===== src/rtl/matrix_row_store.sv =====
// matrix_row_store
//   Captures four-lane matrix-multiply result rows with their destination base
//   address, buffers them in a DEPTH-row FIFO and drains each row to data
//   memory as four sequential 32-bit word stores (lane i at base + 4*i).
//
// Ports
//   clk, rst            core clock; synchronous active-high reset
//   row_valid           a result row is presented this cycle
//   row_data[3:0]       result lanes, 32 bits each
//   row_base            byte address of lane 0 (bits [1:0] ignored)
//   row_ready           FIFO can accept a row this cycle
//   mem_we              word store request
//   mem_addr/mem_wdata  address and data of the current word
//   mem_ready           memory accepts the store this cycle
//   busy                FIFO non-empty
//   row_done            pulse: last word of a row accepted this cycle
module matrix_row_store #(
  parameter int unsigned DEPTH = 4
) (
  input  logic             clk,
  input  logic             rst,
  input  logic             row_valid,
  input  logic [3:0][31:0] row_data,
  input  logic [31:0]      row_base,
  output logic             row_ready,
  output logic             mem_we,
  output logic [31:0]      mem_addr,
  output logic [31:0]      mem_wdata,
  input  logic             mem_ready,
  output logic             busy,
  output logic             row_done
);

  localparam int unsigned AW   = $clog2(DEPTH);
  localparam logic [AW:0] FULL = (AW + 1)'(DEPTH);

  typedef enum logic {
    IDLE,
    STORE
  } state_t;

  logic [29:0]      base_mem [DEPTH];
  logic [3:0][31:0] data_mem [DEPTH];

  logic [AW-1:0] wp, rp;
  logic [AW:0]   count, count_n;
  logic [1:0]    wi;
  state_t        state, state_n;
  logic          push, beat, pop;

  // STORE tracks count != 0 exactly, so the state register doubles as the
  // registered "FIFO non-empty" flag driving mem_we and busy.
  always_comb begin
    row_ready = !rst && (count != FULL);
    push      = row_valid && row_ready;
    mem_we    = !rst && (state == STORE);
    busy      = mem_we;
    beat      = mem_we && mem_ready;
    pop       = beat && (wi == 2'd3);
    row_done  = pop;
    mem_addr  = {base_mem[rp], 2'b00} + {28'd0, wi, 2'b00};
    mem_wdata = data_mem[rp][wi];

    count_n = count;
    unique case ({push, pop})
      2'b10:   count_n = count + 1'b1;
      2'b01:   count_n = count - 1'b1;
      default: count_n = count;
    endcase

    state_n = (count_n != '0) ? STORE : IDLE;
  end

  always_ff @(posedge clk) begin
    if (rst) begin
      state <= IDLE;
      count <= '0;
      wp    <= '0;
      rp    <= '0;
      wi    <= '0;
    end else begin
      state <= state_n;
      count <= count_n;
      if (push) wp <= wp + 1'b1;
      if (beat) wi <= wi + 1'b1;
      if (pop)  rp <= rp + 1'b1;
    end
  end

  // Entry storage is not reset; the pointers alone define what is valid.
  always_ff @(posedge clk) begin
    if (push) begin
      base_mem[wp] <= row_base[31:2];
      data_mem[wp] <= row_data;
    end
  end

endmodule


===== config.mk =====
export PLATFORM = asap7
export DESIGN_NAME = matrix_row_store
export DESIGN_NICKNAME = d
export VERILOG_FILES = /design/src/rtl/matrix_row_store.sv
export SDC_FILE = /design/constraint.sdc
export NUM_CORES = 1
export LEC_CHECK = 0
export ABC_AREA = 1
export BUFFER_PORTS_ARGS = -buffer_cell BUFx2_ASAP7_75t_R
export CAP_MARGIN = 10
export CORE_ASPECT_RATIO = 0.5
export CORE_UTILIZATION = 55
export CORNER = TC
export CTS_BUF_LIST = BUFx16f_ASAP7_75t_R
export CTS_CLUSTER_DIAMETER = 30
export DETAILED_ROUTE_END_ITERATION = 10
export PLACE_DENSITY = 0.88
export SETUP_SLACK_MARGIN = 5.0
export SYNTH_ARGS = -nofsm -noshare
export SYNTH_HDL_FRONTEND = slang
export SYNTH_SLANG_ARGS = --single-unit

===== constraint.sdc =====
# times in ps, capacitances in fF
create_clock -name clk -period 541 [get_ports clk]
set_input_delay 81.15 -clock clk [delete_from_list [all_inputs] [get_ports clk]]
set_output_delay 81.15 -clock clk [all_outputs]
set_load 1 [all_outputs]

==> results of run 1 <==
-- synth_stat cells, drive strengths merged --
cell type	instances	share of area [%]
OR3	28	0.58
OAI22	8	0.28
INV	43	0.50
XNOR2	5	0.20
AND3	41	0.85
NAND3	16	0.64
OA21	4	0.096
TIELO	1	0.010
OA211	8	0.22
NOR2	745	15
BUF	263	5.1
OR2	2	0.041
FA	2	0.096
NAND2	35	0.74
OA22	4	0.14
OAI21	73	2.0
AOI21	36	0.99
AND2	66	1.4
XOR2	24	0.91
AO21	1218	25
DFFHQN	644	44
AOI211	1	0.041
NOR3	6	0.23
-- state kept, by name, indices dropped and copies added (netlist names), named ones only --
signal and flops:
rp 2, data_mem 512, wp 2, count 3
state 1, base_mem 120, wi 2
-- kinds of logic (layout without fill, tap and decap cells) --
logic type | count (synthesis) | after routing | share of synthesized area (%)
buffers and inverters | 306 | 477 | 5.58
DFF | 644 | 644 | 44.4
other | 1 | 2 | 0.0103
and+or+nand+nor | 939 | 939 | 19.9
xor gates and xnor gates | 29 | 29 | 1.11
adders and majority gates | 2 | 2 | 0.0964
AOI/OAI and AO/OA | 1352 | 1352 | 28.9
-- power by group through the flow --
stage	Sequential [mW]	Clock, mW	Combinational [mW]
detailed placement	2.31	0	0.916
floorplan	2.29	0	0.796
finish	2.27	0.916	0.954
global route	2.29	0.949	0.996
CTS	2.27	0.909	0.927
global placement	2.31	0	0.902
-- worst paths after layout --
path                      from         endpoint  slack (ps)  depth (start not counted)
hold reg to reg          rp[1]         register          66                          2
hold / removal    row_data[37]  data_mem[1][37]          11                          2
setup reg to reg      count[1]  data_mem[0][73]          84                          8
setup / recovery      register     mem_addr[25]         -41                         13
-- per-layer routing --
layer	vias to the layer above	wire [um]
M1	11300	-
M2	15700	3200
M3	2420	4610
M4	394	1490
M5	2	558
M6	0	3
M7	-	0
-- cell type report --
class	count	area share (%)
timing repair buffer	379	9.29
sequential	644	40.5
tap	181	1.14
multi-input combinational	2322	45.9
tie	2	0.0189
clock inverter	23	0.462
inverter	43	0.462
clock buffer	32	2.21
-- worst max-delay path: stages, from the launching register on --
cell,delay [ps]
DFFHQNx3,90
INVx8,19
BUFx12f,31
NOR2x1,35
NOR2x1,23
NOR2x2,19
NAND3x1,21
NOR2x1,21
NAND2x1,23
NOR2x2,21
NAND2x2,20
NOR2x1,13
XOR2x2,33
BUFx3,16
-- repair_timing --
item	in CTS	in global routing
gates resized for setup	55	86
endpoints found under the setup margin	52	58
setup buffers	20	53
pin swaps	24	65
gates cloned	5	30
hold buffers	0	0
endpoints found under the hold margin	0	0
==> impl_metrics.ini, run 1 <==
[routing]
route.detailed.drc = 0
wl_mm = 9.87
vias = 29800
drt-initial-drc-count = 838
viasPerCell = 8.23
wl_per_cell_um = 2.72
ant_nets = 0
firstDrtPassIters = 4

[final_layout]
final_util_pct = 60.9
fillers = 3316
nNetsFinal = 3588
design_area_sq_um = 464
seq_area_sq_um = 188
final_common_cell = AO21x1
layout_common_cells = AO21x1 (1216), NOR2x1 (735), DFFHQNx1 (642)
fin_cells = 3626
antenna_cells = 0
area_delta_synth_final_pct = 9.55
multi_input_area_sq_um = 213
drive_gt1_share_pct = 16.5

[placed_design]
dp_hpwl_mm = 5.65
place_ws_ps = 25.3
io_buffers = 227
place_inst = 3461
placed_area_sq_um = 430
place_congestion = 0.569

[sta]
hold_violations = 0
hold_slack_ps = 10.7
finalCriticalPeriod_ps = 582
rsz0062_at_grt = yes
max_slew_margin_pct = 10.7
fmax_ghz = 1.72
fin_crit_sh_pct = 108
setup_viol = 47
final.setup.tns_ps = -760
tightestPinTransition_ps = 286
skew_ps = 5.94
slew_violations = 0
timing.final.ws_setup_ps = -41.5

[global_route]
grt_max_degree = 217
use_m4_pct = 2.96
grt_usage_pct = 11.8
grt_pass1_wl_mm = 13.7
grt_pass1_vias = 26000
grt_overflow_total = 0
busiest_layer = M2
grt_use_m2_pct = 27.3
grtUsagem3_pct = 23.2

[cts]
cts-root-buf = BUFx16f
cts_max_path_buffers = 3
htree_levels = 1
path_clk_slew_ps = 26
cts_tree = built
numCtsBuffers = 30
clock-sinks = 644
clock_latency_ps = 84

[yosys]
ys_warn_count = 1
synth-seq-cells = 644
seq_area_frac_synth_pct = 44.4
synth.avg_cell_area_sq_um = 0.129
syn_area_sq_um = 423
syn_inst = 3273
synth_cell_types = 35

[power_and_ir_drop]
p_sw_mw = 1.13
power.leakage_nw = 432
p_per_area_nw_per_um2 = 8930
peakVddDrop_mv = 4.41
internal_power_mw = 3.01
pwr-share-seq_pct = 54.8
combPwrFrac_pct = 23.1
p_clk_share_pct = 22.1
switching_share_pct = 27.3
finalPower_mw = 4.14

[worst_setup_path]
cp_max_fo = 50
worst_setup_path_end_kind = primary output
crit_type = register to primary output
startpoint_type = register
critPathRequiredTime_ps = 460
crit_arrival_ps = 501

[floorplan]
coreArea_sq_um = 762
die_height_um = 21.6
initial_core_util_pct = 55.5
rows = 72
io_pins = 232
dieWidth_um = 41.2
dieArea_sq_um = 891

[min_path]
hold_class = input pin to register

[job]
cap_viol_max_count = 0

[status]
status = finished with violations
violations = setup timing
No activity file was read; power rests on OpenSTA's default activity.
==> inputs of run 2 (changes only) <==
- CORE_UTILIZATION: 55 -> 60
- PLACE_DENSITY: 0.88 -> 0.91
- clock period: 541 -> 610 ps (I/O delays scaled with it)
==> run 2 against run 1 <==
Compared with the run above:
- the run ends with slew limit, setup timing unresolved
- routed wire length fell by 12%
- hold slack improved by 13 ps
- register-to-register slack improved by 89 ps
- critical path depth fell by 4
- die area fell by 7.8%
- final area fell by 4.1%
- via count fell by 5.3%
- flip-flop and latch count did not move
==> impl_metrics.ini, run 2 (synthesis results as in run 1) <==
[power_and_ir_drop]
internal_power_mw = 2.68
p_per_area_nw_per_um2 = 8240
switching_share_pct = 26.9
finalPower_mw = 3.66
peakVddDrop_mv = 3.21
power.leakage_nw = 378
pwr-share-seq_pct = 54.9
p_clk_share_pct = 22.7
p_sw_uw = 985
combPwrFrac_pct = 22.5

[placed_design]
place_inst = 3448
placed_area_sq_um = 429
dp_hpwl_mm = 5.48
io_buffers = 227
place_congestion = 0.574

[sta]
setup_viol = 29
max_slew_margin_pct = -44.1
slew_violations = 107
final.setup.tns_ps = -1274
fmax_ghz = 1.49
timing.final.ws_setup_ps = -62.9
rsz0062_at_grt = yes
skew_ps = 9.76
tightestPinTransition_ps = 461
fin_crit_sh_pct = 110
finalCriticalPeriod_ps = 673
hold_violations = 0

[min_path]
hold_class = input pin to register

[cts]
cts_tree = built
cts-root-buf = BUFx16f
path_clk_slew_ps = 19
cts_hold_buf = 0
clock-sinks = 644
numCtsBuffers = 30
cts_max_path_buffers = 3
clock_latency_ps = 86
htree_levels = 1

[final_layout]
drive_gt1_share_pct = 13.8
top_register = data_mem
largest_register_ff_count = 512
design_area_sq_um = 445
layout_common_cells = AO21x1 (1218), NOR2x1 (740), DFFHQNx1 (642)
final_common_cell = AO21x1
antenna_cells = 0
fillers = 3273
reg_top3 = data_mem: 512 flops, base_mem: 120 flops, count: 3 flops
fin_cells = 3524
area_delta_synth_final_pct = 5.04
nNetsFinal = 3495

[floorplan]
initial_core_util_pct = 60.5
rows = 69
io_pins = 232
dieArea_sq_um = 822
dieWidth_um = 39.6
coreArea_sq_um = 699
die_height_um = 20.8

[global_route]
grt_usage_pct = 12.3
grt_overflow_total = 0
grt_max_degree = 213
grt_pass1_wl_mm = 13.3
grt_pass1_vias = 25600

[worst_setup_path]
critPathRequiredTime_ps = 519
worstRegToRegCells = 7
critPathMostFrequentCell = AO21x1
critPathMaxStageDelay_ps = 85
startpoint_type = register
cp_cell_sequence = INVx8, BUFx3, BUFx12f, AO21x1, AO21x1, AO21x1, AND2x2, OAI21x1, BUFx2
crit_arrival_ps = 581
cp_slowest_cell = DFFHQNx3
worst_setup_path_end_kind = primary output
crit_family = compound AO/OA/AOI/OAI gates
crit_type = register to primary output
critPathBufInv = 4
crit_path_end = mem_wdata[13]
r2r-end = data_mem[0][64]
cp_max_fo = 212
cp_num_cells = 9
reg2reg_from = count[0]
r2r_slack_ps = 173

[routing]
route.detailed.drc = 0
viasPerCell = 8.02
wl_per_cell_um = 2.45
ant_nets = 0
firstDrtPassIters = 6
drt-initial-drc-count = 918
vias = 28300
wl_mm = 8.65

[job]
cap_viol_max_count = 0

[status]
status = finished with violations
violations = slew limit, setup timing
run 2: cell types whose count changed in the layout (fill, tap and decap cells not counted), sizes merged:
cell / delta
BUF: -93
INV: -2
CKINVDC: +1
run 2: how the worst min path moves through the flow:
stage                     startpoint  depth (start not counted)       end
after CTS                        rst                          2     state
after global routing             rst                          2     state
after floorplan                rp[1]                          2  register
after detailed placement       rp[1]                          2  register
after global placement         rp[1]                          2  register
final                            rst                          2     state
run 2: cell type report:
type	instances	area [sq um]	area share, %
well taps	173	5.04	1.13
tie cells	2	0.0875	0.0197
repair buffers	284	24.2	5.44
inverters	43	2.13	0.479
flip-flops and latches	644	188	42.2
repair inverters	2	0.175	0.0393
clock buffers	34	10.9	2.45
multi-input cells	2322	212	47.7
clock inverters	20	2.26	0.508
run 2: power by group through the flow:
stage	Combinational (mW)	Clock [mW]	Sequential, mW
finish	0.823	0.831	2.01
global route	0.862	0.865	2.02
CTS	0.818	0.831	2.01
detailed placement	0.811	0	2.05
global placement	0.799	0	2.05
floorplan	0.706	0	2.03
run 2: worst register-to-register path: cells and delay by family (launching register included):
family / cells / stage delay (ps)
and+or+nand+nor: 4 / 247
buffers and inverters: 2 / 91
DFF: 1 / 63
AOI/OAI and AO/OA: 1 / 28
run 2: what timing repair did:
| item | CTS | global route |
|---|---|---|
| cloned | 1 | 1 |
| pin swaps | 2 | 13 |
| resized for setup | 7 | 21 |
| endpoints found under the setup margin | 22 | 46 |
| setup buffers | 5 | 15 |
run 2: metal layers:
metal  GRT usage (%)  part of all wire, %  vias to the layer above  wire length [um]
M1                 -                    -                    11100                 -
M2              28.9                   35                    14900              3040
M3              24.4                   47                     1949              4030
M4              3.13                   13                      314              1100
M5              4.08                  5.7                        4               492
M6                 0                    0                        0                 0
M7                 0                    0                        -                 0
run 2: through the flow:
step,util (%),hold WS [ps],worst slack [ps]
3_3_place_gp,61.3,68.5,75.4
3_5_place_dp,61.3,68.5,64.4
4_1_cts,63.3,15.7,4.01
5_1_grt,63.6,18.5,-72.4
2_1_floorplan,-,66.6,34.2
6_report,63.6,23.7,-62.9
==> inputs of run 3 (changes only) <==
- CORE_ASPECT_RATIO: 0.5 -> 0.9
- RECOVER_POWER: not set -> 100
==> run 3 against run 2 <==
Compared with the run above:
- the flow finishes with violations (capacitance limit, slew limit, setup timing)
- clock skew fell by 1.9 ps
- count of clock-buffer cells in the layout up 3
- non-clock buffer count increased by 3
- die area fell by 0.77%
- cell count up 2.0%
==> impl_metrics.ini, run 3 (synthesis results as in run 1) <==
[floorplan]
rows = 93
io_pins = 232
dieWidth_um = 30.0
coreArea_sq_um = 702
initial_core_util_pct = 60.3
dieArea_sq_um = 816
die_height_um = 27.2

[routing]
wl_mm = 9.02
drt-m2-wl_mm = 3.11
vias = 28800
drt-initial-drc-count = 686
route.detailed.drc = 0
viasPerCell = 8.00
wl_per_cell_um = 2.51
ant_nets = 0
dr_wl_m3_mm = 4.19
firstDrtPassIters = 4
wl_m4_mm = 1.36

[sta]
fin_crit_sh_pct = 108
slew_violations = 700
hold_violations = 0
max_slew_margin_pct = -171
finalCriticalPeriod_ps = 661
timing.final.ws_setup_ps = -50.8
fmax_ghz = 1.51
setup_viol = 29
skew_ps = 7.88
final.setup.tns_ps = -894
rsz0062_at_grt = yes
tightestPinTransition_ps = 866

[placed_design]
placed_area_sq_um = 430
place_ws_ps = 39.8
place_inst = 3508
place_congestion = 0.561
dp_hpwl_mm = 5.62
io_buffers = 227

[worst_setup_path]
r2r-end = data_mem[0][75]
crit_type = register to register
worstRegToRegCells = 7
r2r_slack_ps = -51
critPathRequiredTime_ps = 678
startpoint_type = register
reg2reg_from = count[0]
worst_setup_path_end_kind = register
cp_max_fo = 168
crit_arrival_ps = 729

[cts]
cts_hold_buf = 0
clock_latency_ps = 78
cts_tree = built
htree_levels = 2
cts_max_path_buffers = 3
path_clk_slew_ps = 17
cts-root-buf = BUFx16f
numCtsBuffers = 34
clock-sinks = 644

[final_layout]
layout_common_cells = AO21x1 (1218), NOR2x1 (742), DFFHQNx1 (642)
nNetsFinal = 3501
final_common_cell = AO21x1
fillers = 3304
antenna_cells = 0
reg_top3 = data_mem: 512 flops, base_mem: 120 flops, count: 3 flops
top_register = data_mem
design_area_sq_um = 448
fin_cells = 3593
largest_register_ff_count = 512
area_delta_synth_final_pct = 5.74
drive_gt1_share_pct = 14.0

[status]
violations = capacitance limit, slew limit, setup timing
status = finished with violations

[power_and_ir_drop]
power.leakage_nw = 382
p_per_area_nw_per_um2 = 8300
peakVddDrop_mv = 3.60

[min_path]
whs_endpoint = state
hold_depth = 2
hp-start = rst
hold_class = input pin to register

[global_route]
grt_usage_pct = 12.8
grt_pass1_vias = 25300
grt_overflow_total = 0
grt_max_degree = 209
grt_pass1_wl_mm = 13.5

[job]
cap_viol_max_count = 2
==> run 3: changes by cell type in the layout (fill, tap and decap cells not counted), moves of 3 or more <==
cell and delta:
BUFx6f -8, BUFx16f +6, BUFx2 +30, BUFx3 -22
BUFx8 +3, BUFx24 +3, INVx3 +4, BUFx12f -4
==> run 3: per-layer routing <==
| metal | vias up | GRT usage (%) | share of wire [%] |
|---|---|---|---|
| M7 | - | 0 | 0 |
| M6 | 0 | 0 | 0 |
| M5 | 0 | 3.32 | 4.1 |
| M4 | 256 | 4.21 | 15 |
| M3 | 2033 | 25.0 | 46 |
| M2 | 15400 | 30.2 | 34 |
| M1 | 11100 | - | - |
==> run 3: per-stage QoR <==
| stage | hold WS (ps) | utilization, % | power (mW) |
|---|---|---|---|
| 5_1_grt | 29.4 | 63.7 | 3.80 |
| 6_report | 32.9 | 63.7 | 3.72 |
| 4_1_cts | 27.6 | 63.4 | 3.71 |
| 3_3_place_gp | 68.4 | 61.3 | 2.85 |
| 2_1_floorplan | 66.6 | - | 2.74 |
| 3_5_place_dp | 69.8 | 61.3 | 2.87 |
==> run 3: worst max-delay path, stage by stage, from the launching register on <==
cell and delay [ps]:
DFFHQNx1 61, INVx1 20, OR3x1 22, AND3x1 36, AND3x1 39, BUFx3 129
NOR2x1 72, AO21x1 37
==> run 3: layout make-up <==
class / count / area (sq um) / share of cell area (%)
clock inverters: 24 / 2.07 / 0.462
multi-input cells: 2322 / 212 / 47.3
well taps: 233 / 6.79 / 1.52
flip-flops and latches: 644 / 188 / 42.0
clock buffers: 37 / 11.9 / 2.65
repair inverters: 1 / 0.117 / 0.0261
repair buffers: 287 / 24.7 / 5.52
inverters: 43 / 2.20 / 0.492
tie cells: 2 / 0.0875 / 0.0195
==> run 3: how the worst max path moves through the flow <==
stage	depth (start not counted)	end	from
final	7	data_mem[0][75]	count[0]
after global routing	8	mem_wdata[1]	register
after CTS	15	mem_addr[25]	register
after detailed placement	8	mem_wdata[8]	register
after global placement	8	mem_wdata[18]	register
after floorplan	16	mem_addr[29]	register
==> run 3: what timing repair did <==
item	in CTS	in global routing
gates resized for setup	12	6
endpoints found under the setup margin	35	36
pin swaps	3	3
cloned	0	6
setup buffers	9	5
==> run 3: where the power goes <==
group	internal (mW)	leakage [nW]	switching (mW)
Combinational	0.500	215	0.330
Sequential	1.78	146	0.228
Clock	0.433	20.7	0.441
Total	2.72	382	0.998
